## config.mk

```make
export PLATFORM = asap7
export DESIGN_NAME = eth_st_ready_latency_adapter
export DESIGN_NICKNAME = d
export VERILOG_FILES = /design/src/rtl/eth_st_ready_latency_adapter.sv
export SDC_FILE = /design/constraint.sdc
export NUM_CORES = 1
export LEC_CHECK = 0
export ABC_AREA = 1
export BUFFER_PORTS_ARGS = -buffer_cell BUFx3_ASAP7_75t_R
export CAP_MARGIN = 30
export CORE_UTILIZATION = 61
export CORNER = WC
export CTS_BUF_LIST = BUFx4_ASAP7_75t_R BUFx8_ASAP7_75t_R BUFx16f_ASAP7_75t_R
export DETAILED_ROUTE_END_ITERATION = 12
export PLACE_DENSITY_LB_ADDON = 0.08
export SYNTH_ARGS = -nofsm -noshare
export SYNTH_HDL_FRONTEND = slang
export SYNTH_SLANG_ARGS = --single-unit
```

## constraint.sdc

```tcl
# times in ps, capacitances in fF
create_clock -name clk -period 670 [get_ports clk]
set_clock_uncertainty 15 [all_clocks]
set_input_delay 33.5 -clock clk [delete_from_list [all_inputs] [get_ports clk]]
set_output_delay 33.5 -clock clk [all_outputs]
set_load 1 [all_outputs]
```

## src/rtl/eth_st_ready_latency_adapter.sv

```systemverilog
// Show-ahead elastic buffer adapting an upstream ready-latency source to a ready-latency-0 sink.
// Write-to-output latency 1 cycle; full-buffer writes are dropped and flagged; ST_TA_DROP_CNT_EN adds drop_cnt.
module eth_st_ready_latency_adapter #(
  parameter int DATA_W           = 72,
  parameter int DEPTH            = 8,
  parameter int IN_READY_LATENCY = 1
) (
  input  logic                      clk,
  input  logic                      reset_n,
  input  logic [DATA_W-1:0]         in_data,
  input  logic                      in_valid,
  output logic                      in_ready,
  output logic [DATA_W-1:0]         out_data,
  output logic                      out_valid,
  input  logic                      out_ready,
  output logic [$clog2(DEPTH):0]    fill_level,
  output logic                      overflow,
  input  logic                      clr_overflow
`ifdef ST_TA_DROP_CNT_EN
  ,
  output logic [15:0]               drop_cnt
`endif
);

  localparam int AW    = $clog2(DEPTH);
  localparam int CNT_W = AW + 1;

  logic [DATA_W-1:0] mem_q [DEPTH];
  logic [AW-1:0]     wr_ptr_q, wr_ptr_d;
  logic [AW-1:0]     rd_ptr_q, rd_ptr_d;
  logic [CNT_W-1:0]  count_q, count_d;
  logic              in_ready_q, in_ready_d;
  logic              overflow_q, overflow_d;
  logic              rd, wr, drop;

  assign out_valid  = (count_q != '0);
  assign out_data   = mem_q[rd_ptr_q];
  assign in_ready   = in_ready_q;
  assign fill_level = count_q;
  assign overflow   = overflow_q;

  always_comb begin
    rd   = out_valid & out_ready;
    // A read in the same cycle frees the slot, so a full buffer can still accept.
    wr   = in_valid & ((count_q < CNT_W'(DEPTH)) | rd);
    drop = in_valid & ~wr;

    wr_ptr_d   = wr_ptr_q + AW'(wr);
    rd_ptr_d   = rd_ptr_q + AW'(rd);
    count_d    = count_q + CNT_W'(wr) - CNT_W'(rd);
    // Leave room for the beats still in flight from the upstream ready latency.
    in_ready_d = (count_d <= CNT_W'(DEPTH - 1 - IN_READY_LATENCY));

    overflow_d = overflow_q;
    if (clr_overflow) overflow_d = 1'b0;
    if (drop)         overflow_d = 1'b1;
  end

  always_ff @(posedge clk) begin
    if (!reset_n) begin
      wr_ptr_q   <= '0;
      rd_ptr_q   <= '0;
      count_q    <= '0;
      in_ready_q <= 1'b0;
      overflow_q <= 1'b0;
    end else begin
      wr_ptr_q   <= wr_ptr_d;
      rd_ptr_q   <= rd_ptr_d;
      count_q    <= count_d;
      in_ready_q <= in_ready_d;
      overflow_q <= overflow_d;
    end
  end

  // Storage is deliberately not reset; only pointers decide what is valid.
  always_ff @(posedge clk) begin
    if (wr) mem_q[wr_ptr_q] <= in_data;
  end

`ifdef ST_TA_DROP_CNT_EN
  logic [15:0] drop_cnt_q, drop_cnt_d;

  always_comb begin
    drop_cnt_d = drop_cnt_q;
    if (clr_overflow)
      drop_cnt_d = drop ? 16'd1 : 16'd0;
    else if (drop && (drop_cnt_q != 16'hFFFF))
      drop_cnt_d = drop_cnt_q + 16'd1;
  end

  always_ff @(posedge clk) begin
    if (!reset_n) drop_cnt_q <= '0;
    else          drop_cnt_q <= drop_cnt_d;
  end

  assign drop_cnt = drop_cnt_q;
`endif

endmodule

```

Yosys cells after proc, flatten, opt, wreduce, memory -nomap -nowiden
Memory sizes are Yosys's and may differ from the RTL's. A register that Yosys moved wholly into a read port is not among the register bits. Cells that the tools add are included.

Word-level logic and storage cells: 24. Memory bits (writable): 576. Memories: 1. Input bits: 77. Output and inout bits: 79. Register bits: 12.

Bitwise gates (word level): 5. Reductions and logical operators: 2. Multiplexer cells: 5. $add $sub $neg: 4. Magnitude comparators: 2.

Memory list: mem_q (depth 8, bits a word 72, read ports 1, clocked after memory_dff 1, wr ports 1, line 28) `logic [DATA_W-1:0] mem_q [DEPTH];`.

Operators by type and width (count): adder 3 x 1 -> 3 bit (2); adder 4 x 1 -> 4 bit (1); <= comparator 4 x 3 -> 1 bit (second input constant) (1); < comparator 4 bit (second input constant) (1); two-way mux 1 bit (4); nonzero test 4 bit (1); subtractor 4 x 1 -> 4 bit (1); bitwise AND 1 bit (3); two-way mux 3 bit (1); nonzero test 2 bit (1); NOT 1 bit (1); OR 1 bit (1).

Depth between registers and ports, before layout
Gate-level depths: netlist of the first run.

Depth in word-level cells: 7. Gate-level depth with buffers: 10. Gate-level depth less buffers: 10.

Worst setup path before layout of the first run
Ideal clock, no wire load.

Kind: reg2reg. Start: register count_q[2], in the netlist fill_level[2]. End: register in_ready_q, in the netlist in_ready. Library setup time: 29.7 ps. Arrival time: 441.6 ps. Path buffers: 0. Clock period less this slack: 486.3 ps. Cell stages (with the launch flop): 11. Slack: 183.7 ps. Data required time: 625.3 ps. Path through: DFFHQNx1 NAND2x1 OAI21x1 XOR2x2 NOR2x1 INVx1 FAx1 XNOR2x2 OAI21x1 OAI21x1 NOR2x1.

Longest elaborated chain between the ends: 7. Elaborated cells between the ends (all ways): 8. Classes of those cells: add/sub: 2; order compare: 2; bitwise: 3; reduce/logical: 1.

Ends and longest elaborated chain: start, declared (line 31) `logic [CNT_W-1:0] count_q, count_d;`; start signal, assigned (line 69) `count_q <= count_d;`; parallel branches: the longest is 5 deep, another holds < comparator 4 bit; subtractor 4 x 1 -> 4 bit (*) (line 50) `count_d = count_q + CNT_W'(wr) - CNT_W'(rd);`; <= comparator 4 x 3 -> 1 bit (*) (line 52) `in_ready_d = (count_d <= CNT_W'(DEPTH - 1 - IN_READY_LATENCY));`; end signal, assigned (line 70) `in_ready_q <= in_ready_d;`; end, declared (line 32) `logic in_ready_q, in_ready_d;`.

Mark *: on every way between the ends. A chain may end at the register's enable or synchronous reset.

==> key figures, run 1 <==
Final layout
  – Number of cells in the finished layout apart from fillers: 3380
  – Top library cells by usage in the layout, fill and taps aside: AO21x1 (1105), DFFHQNx1 (585), NOR2x1 (583)
  – Post-layout net count: 3251
  – Number of filler instances in the final layout: 3057
  – Most common cell after layout, fill and taps aside: AO21x1
  – Proportion of layout cells with a drive suffix above 1: 0.253
  – Diodes inserted: 0
  – Growth of design area from synthesis to finish: 11.2%

Timing
  – Max_slew headroom: 0.246
  – Worst-margin pin slew: 241 ps
  – Post-Route Setup TNS: 0 ps
  – Final-report setup violation count: 0
  – Highest Clock Rate: 1550 MHz
  – Final Hold Violating Endpoints: 0
  – RSZ-0062 raised after global routing: false
  – Crit share post-route: 0.966
  – Min cycle time layout: 647 ps
  – Slew Viols, Final: 0

Detailed routing
  – Routed vias/inst: 7.65
  – Detailed-route wire length per cell: 2.25 um
  – M3 Wirelength: 3.71 mm
  – Routed length on M4: 736 um
  – Number of DRC markers after the initial detailed-route iteration: 588
  – Antenna-violating nets left: 0
  – Via count: 25.9k
  – Residual DRC: 0
  – Wire length on M2: 3.02 mm
  – DR pass1 iterations: 4
  – Total wire length: 7.61 mm

Yosys
  – Compound-Gate Fraction of Synth Area: 0.317
  – Summed instance area of the synthesized netlist: 374 sq um
  – Library cell occupying the most area in the post-synthesis netlist: DFFHQNx1
  – Sequential cell area fraction in the yosys report: 0.458
  – Post-synthesis share of cell area spent on xor and xnor gates: 0.00257
  – Post-synthesis share of cell area spent on and, or, nand and nor gates: 0.162
  – Register bit count reported by yosys: 588
  – Synthesized area per cell: 0.132 sq um
  – Proportion of netlist area held by the largest area contributor: 0.458
  – Synthesis warning total: 1
  – Number of distinct library cells after synthesis: 26
  – Gate count of the mapped netlist: 2843
  – Dominant cells by area after synthesis: DFFHQNx1 (46%), AO21x1 (26%), NOR2x1 (14%)
  – Synth Net Count: 2921
  – Main combinational cell family by area after synthesis: compound AO/OA/AOI/OAI gates
  – Adder-cell share of the synthesized area: 0.000546

Pwr
  – Leakage: 5000 nW
  – Peak ir drop on the vdd network: 0.00288 V
  – Total Power Consumption: 0.00302 W
  – Power density of the placed cells: 7270 nW/um^2

Clock network
  – TritonCTS clock tree: built
  – Buffers from clock root to sink, at most: 3
  – Sink Count: 588
  – Post-CTS clock slew at the launch and capture registers of the worst setup and hold paths: 27 ps
  – Clock latency of the later-clocked register in the worst-skew pair: 132 ps
  – Total clock buffers created by CTS: 34
  – Buffer cell driving the clock tree root: BUFx8
  – Count of H-tree levels built during CTS: 2

Die
  – X dimension of the die: 26.8 um
  – Starting Density: 0.616
  – Std cell rows: 91
  – Number of top-level design ports: 156
  – Overall die height: 26.8 um
  – Area of the placeable core: 608 sq um
  – Die outline area: 716 sq um

Global route
  – Total Routing Usage GR: 0.127
  – Via count of the first global-routing pass: 24.0k
  – First-pass GRT wire length: 12.0 mm
  – Remaining global-route overflow: 0
  – Pin count of the biggest net entering global routing: 112

Critical path
  – Cell depth of the worst flop-to-flop path: 9
  – Most frequent CP cell: AO21x1
  – Chain of cells forming the critical path: BUFx6f, BUFx6f, AO21x1, AO21x1, AO21x1, OAI21x1, BUFx3
  – Worst path slowest cell: DFFHQNx3
  – Crit Path Category: flop to output port
  – Startpoint types: flop
  – Buffers plus inverters on the worst setup path: 3
  – Source of the worst register-to-register timing path: fill_level[3]$_SDFF_PN0_
  – Largest fanout on the critical path: 90
  – Signal arrival time at the worst endpoint: 599 ps
  – Kind of cell adding the most delay to the critical path: compound AO/OA/AOI/OAI gates
  – Nature of the critical path endpoint: output port
  – Data required time at the worst endpoint: 622 ps
  – Worst r2r dst: mem_q[1][18]$_DFFE_PP_
  – Worst-case register-to-register setup slack: 81 ps
  – Crit path largest cell delay: 143 ps

Worst hold path
  – WHS Endpoint: mem_q[2][1]$_DFFE_PP_
  – Class of the worst hold path: primary input to flop
  – Hold Crit Start: in_data[1]
  – Hold depth: 5

Place
  – Buffers added on ports: 155
  – Cell count after placement: 3011
  – RD Place Congestion: 0.550
  – Estimated wirelength of the detail-placed design: 4.41 mm

Run
  – Max-cap violation count: 0

Run status
  – Run status: completed
==> repair_timing <==
item,CTS,global route
gates resized for setup,1,10
hold buffers,302,0
setup endpoints to repair,2,62
endpoints found under the hold margin,588,0
setup buffers,0,6
cloned,0,0
==> cell usage after synthesis <==
cell type and number:
NAND3x1 2, AO21x1 1105, AND3x1 11, BUFx12f 8, INVx3 1, INVx1 16
NOR2x2 3, OR3x1 2, XOR2x2 5, OA21x2 75, FAx1 1, NAND2x2 1
XNOR2x2 1, OR2x2 1, AOI21x1 3, BUFx4f 18, BUFx2 120, NOR2x1 583
NAND2x1 6, DFFHQNx1 588, AND2x2 76, BUFx3 76, NOR3x1 1, AO21x2 49
BUFx6f 15, OAI21x1 76
==> metrics by stage <==
step | hold slack (ps) | area, sq um | utilization | worst slack, ps
6_report | 9.19 | 416 | 0.684 | 22.8
2_1_floorplan | 31.2 | 374 | - | 184
3_5_place_dp | 62.8 | 379 | 0.623 | 143
5_1_grt | 2.53 | 416 | 0.684 | 1.07
4_1_cts | 3.48 | 415 | 0.683 | 1.50
3_3_place_gp | 62.6 | 379 | 0.623 | 147
==> sequential cells by signal, indices dropped and copies added (netlist names) <==
signal      count
wr_ptr_q        3
fill_level      4
overflow        1
rd_ptr_q        3
mem_q         576
in_ready        1
==> area by class of cell <==
| class | instances | area, sq um | area share |
|---|---|---|---|
| sequential | 588 | 172 | 0.412 |
| tap | 182 | 5.31 | 0.0128 |
| timing repair buffer | 531 | 43.4 | 0.104 |
| multi-input combinational | 2001 | 180 | 0.433 |
| clock inverter | 11 | 0.685 | 0.00165 |
| inverter | 17 | 0.933 | 0.00224 |
| clock buffer | 50 | 13.9 | 0.0333 |
==> report_power, final <==
part           switching, W  total [W]  internal [W]
logic              0.000431    0.00108      0.000648
clock network      0.000281   0.000623      0.000342
registers          0.000140    0.00132       0.00118
total              0.000851    0.00302       0.00217
==> how the worst max path moves through the flow <==
stage          cells after the start                      from                  end
2_1_floorplan                     10  fill_level[2]$_SDFF_PN0_  in_ready$_SDFF_PN0_
3_3_place_gp                       7    rd_ptr_q[1]$_SDFF_PN0_          out_data[4]
3_5_place_dp                       7    rd_ptr_q[1]$_SDFF_PN0_          out_data[4]
4_1_cts                            7    rd_ptr_q[1]$_SDFF_PN0_         out_data[20]
5_1_grt                            7    rd_ptr_q[1]$_SDFF_PN0_         out_data[16]
6_report                           7    rd_ptr_q[1]$_SDFF_PN0_         out_data[16]
==> tightest hold or removal path, delay by kind of cell <==
family | cells | cell delay, ps
AOI/OAI and AO/OA | 1 | 35
buffers and inverters | 4 | 110
==> layer usage <==
| layer | part of all wire | GRT usage | up-vias |
|---|---|---|---|
| M2 | 0.40 | 0.314 | 14000 |
| M3 | 0.49 | 0.262 | 1427 |
| M7 | 0 | 0 | - |
| M1 | - | - | 10300 |
| M5 | 0.019 | 0.0196 | 0 |
| M6 | 0 | 0 | 0 |
| M4 | 0.097 | 0.0194 | 147 |
==> kinds of logic after synthesis <==
family / count (synthesis)
XOR/XNOR: 6
adder cells (fa/ha/maj): 1
AO/OA/AOI/OAI: 1308
buffers and inverters: 254
AND/OR/NAND/NOR: 686
flip-flops: 588
Note: power is estimated with default switching activity, not from simulation.
==> run 2, diff against run 1 <==
- ABC_AREA: 1 -> unset
- CELL_PAD_IN_SITES_DETAIL_PLACEMENT: unset -> 0
- CELL_PAD_IN_SITES_GLOBAL_PLACEMENT: unset -> 1
- CORE_UTILIZATION: 61 -> 49
==> run 2 against run 1 <==
Total power is 1.5% higher. Non-clock buffer count is 2 lower. Die area is 32% higher. Sequential share of layout area is 2.3 points lower. Fmax is 0.97% lower. Synthesized cell count is 10% higher. Critical path type unchanged.
==> key figures, run 2 <==
Run status
  – Run status: completed

Clock network
  – TritonCTS clock tree: built
  – Post-CTS clock slew at the launch and capture registers of the worst setup and hold paths: 22 ps (-5 ps)
  – Total clock buffers created by CTS: 36 (+5.9%)
  – Buffer cell driving the clock tree root: BUFx8
  – Count of H-tree levels built during CTS: 2 (unchanged)
  – Buffers from clock root to sink, at most: 3 (unchanged)
  – Setup fix buffers added after clock tree synthesis: 0 (unchanged)
  – Clock latency of the later-clocked register in the worst-skew pair: 132 ps (about the same)
  – Sink Count: 588 (unchanged)

Yosys
  – Synth Net Count: 3213 (+10%)
  – Gate count of the mapped netlist: 3135 (+10%)
  – Main combinational cell family by area after synthesis: compound AO/OA/AOI/OAI gates
  – Cell with the most instances after synthesis: DFFHQNx1
  – Adder-cell share of the synthesized area: 0.000502 (-0.0000434)
  – Dominant cells by area after synthesis: DFFHQNx1 (42%), NOR2x1 (12%), AO21x2 (11%)
  – Sequential cell area fraction in the yosys report: 0.422 (-0.0364)
  – Most common library cells after synthesis: DFFHQNx1 (588), NOR2x1 (576), AO21x2 (422), INVx1 (302), AO21x1 (301)
  – Post-synthesis share of cell area spent on and, or, nand and nor gates: 0.211 (+0.0497)
  – Fraction of registers with async set or reset after synthesis: 0 (unchanged)
  – Proportion of netlist area held by the largest area contributor: 0.422 (-0.0364)
  – Post-synthesis share of cell area spent on xor and xnor gates: 0.00158 (-0.000994)
  – Register bit count reported by yosys: 588 (unchanged)
  – Synthesized area per cell: 0.130 sq um (-1.5%)
  – Top_reg_cell synth: DFFHQNx1
  – Number of distinct library cells after synthesis: 36 (+38%)
  – Library cell occupying the most area in the post-synthesis netlist: DFFHQNx1
  – Summed instance area of the synthesized netlist: 407 sq um (+8.6%)
  – Compound-Gate Fraction of Synth Area: 0.255 (-0.0621)
  – Synthesis warning total: 1 (unchanged)

Place
  – Estimated wirelength of the detail-placed design: 4.69 mm (+6.2%)
  – Buffers added on ports: 155 (unchanged)
  – RD Place Congestion: 0.536 (-2.6%)
  – Cell count after placement: 3385 (+12%)

Detailed routing
  – Residual DRC: 0 (unchanged)
  – Detailed-route wire length per cell: 2.20 um (-2.4%)
  – Total wire length: 8.24 mm (+8.2%)
  – Via count: 26.8k (+3.6%)
  – Routed vias/inst: 7.14 (-6.6%)
  – Antenna-violating nets left: 0 (unchanged)
  – Number of DRC markers after the initial detailed-route iteration: 668 (+14%)
  – DR pass1 iterations: 4 (unchanged)

Timing
  – Min cycle time layout: 654 ps (+6.30 ps)
  – Final-report setup violation count: 0 (unchanged)
  – Final Hold Violating Endpoints: 0 (unchanged)
  – Highest Clock Rate: 1530 MHz (-0.97%)
  – Crit share post-route: 0.975 (+0.00941)
  – Max_slew headroom: 0.212 (-0.0345)
  – Worst-margin pin slew: 252 ps (+11.0 ps)
  – Slew Viols, Final: 0 (unchanged)
  – RSZ-0062 raised after global routing: true

Global route
  – Via count of the first global-routing pass: 24.8k (+3.2%)
  – Total Routing Usage GR: 0.102 (-0.0248)
  – First-pass GRT wire length: 12.8 mm (+6.5%)
  – Pin count of the biggest net entering global routing: 91 (-19%)
  – Remaining global-route overflow: 0 (unchanged)

Final layout
  – Register ranked first by flip-flop count: mem_q
  – Proportion of layout cells with a drive suffix above 1: 0.402 (+0.149)
  – Top library cells by usage in the layout, fill and taps aside: DFFHQNx1 (585), NOR2x1 (576), AO21x2 (422)
  – Growth of design area from synthesis to finish: 8.36%
  – Core Util, Final: 0.536 (-0.149)
  – Post-layout net count: 3538 (+8.8%)
  – Number of cells in the finished layout apart from fillers: 3747 (+11%)
  – Most common cell after layout, fill and taps aside: DFFHQNx1
  – Number of flip-flops in the largest register: 576 (unchanged)
  – Diodes inserted: 0 (unchanged)

Pwr
  – Peak ir drop on the vdd network: 0.00208 V (-28%)
  – Total Power Consumption: 0.00307 W (+1.5%)
  – Power density of the placed cells: 6970 nW/um^2 (-4.1%)
  – Leakage: 5400 nW (+8.2%)

Die
  – Overall die height: 30.8 um (+15%)
  – X dimension of the die: 30.8 um (+15%)
  – Starting Density: 0.494 (-0.121)
  – Std cell rows: 106 (+16%)
  – Area of the placeable core: 822 sq um (+35%)
  – Die outline area: 949 sq um (+32%)
  – Number of top-level design ports: 156 (unchanged)

Critical path
  – Signal arrival time at the worst endpoint: 605 ps (+6 ps)
  – Startpoint types: flop
  – Largest fanout on the critical path: 38 (-58%)
  – Nature of the critical path endpoint: output port
  – Data required time at the worst endpoint: 622 ps (about the same)
  – Crit Path Category: flop to output port

Worst hold path
  – Class of the worst hold path: primary input to flop

Run
  – Max-cap violation count: 0 (unchanged)
## run 2: cell types whose count changed in the layout (fill, tap and decap cells not counted), moves of 7 or more
| cell | change |
|---|---|
| AO21x1 | -804 |
| AO21x2 | +373 |
| INVx1 | +288 |
| OA211x2 | +216 |
| NAND2x1 | +212 |
| OAI21x1 | -74 |
| OR3x1 | +72 |
| BUFx4 | +7 |
| NOR2x1 | -7 |
## run 2: area by class of cell
type                    instances  area, sq um
clock inverters                 7        0.467
flip-flops and latches        588          172
well taps                     266         7.76
repair buffers                529         43.2
fillers                      4370          382
inverters                     303         13.6
multi-input cells            2002          190
clock buffers                  52         13.7
## run 2: report_power, final
part           internal (W)  leakage, nW  switching, W  total [W]
sequential          0.00122         1840      0.000165    0.00139
clock              0.000335          298      0.000281   0.000617
combinational      0.000667         3270      0.000395    0.00106
total               0.00222         5400      0.000841    0.00307
## run 2: path summary, 6_finish.rpt
kind	from	endpoint	slack, ps	cells after the start
worst min-delay path	in_valid	in_ready$_SDFF_PN0_	11	5
worst max register to register	fill_level[3]$_SDFF_PN0_	mem_q[6][61]$_DFFE_PP_	83	6
worst min register to register	mem_q[4][0]$_DFFE_PP_	mem_q[4][0]$_DFFE_PP_	92	2
worst max-delay path	rd_ptr_q[1]$_SDFF_PN0_	out_data[7]	16	7
## run 2: layer usage
layer  wire length, um  global-route usage  vias up
M4                 512              0.0190      139
M3                3890               0.205      926
M7                   0                   0        -
M5                 140              0.0140        0
M2                3700               0.257    14800
M6                   0                   0        0
M1                   -                   -    10900
## run 2: repair_timing
action,in CTS,in global routing
endpoints found under the hold margin,588,0
resized for setup,0,11
hold buffers,303,0
setup endpoints to repair,0,50
## run 2: kinds of logic (layout without fill, tap and decap cells)
| logic type | count (synthesis) | in the layout |
|---|---|---|
| AO/OA/AOI/OAI | 1022 | 1022 |
| XOR/XNOR | 4 | 4 |
| adder cells (fa/ha/maj) | 1 | 1 |
| buffers and inverters | 545 | 891 |
| flip-flops | 588 | 588 |
| AND/OR/NAND/NOR | 975 | 975 |
## run 2: metrics by stage
| stage | setup TNS [ps] | hold slack, ps | instance area (sq um) | worst slack [ps] |
|---|---|---|---|---|
| 2_1_floorplan | 0 | 25.3 | 407 | 200 |
| 3_3_place_gp | 0 | 59.4 | 404 | 131 |
| 3_5_place_dp | 0 | 60.3 | 404 | 119 |
| 4_1_cts | 0 | 1.00 | 440 | 5.56 |
| 5_1_grt | -153 | 3.77 | 441 | -13.0 |
| 6_report | 0 | 11.0 | 441 | 16.5 |
## run 2: critical path: stages, from the launching register on
cell and delay, ps:
DFFHQNx3 115, BUFx6f 63, BUFx5 88, NAND2x1 23, OA211x2 55, AO21x1 40
OA21x2 39, BUFx3 29
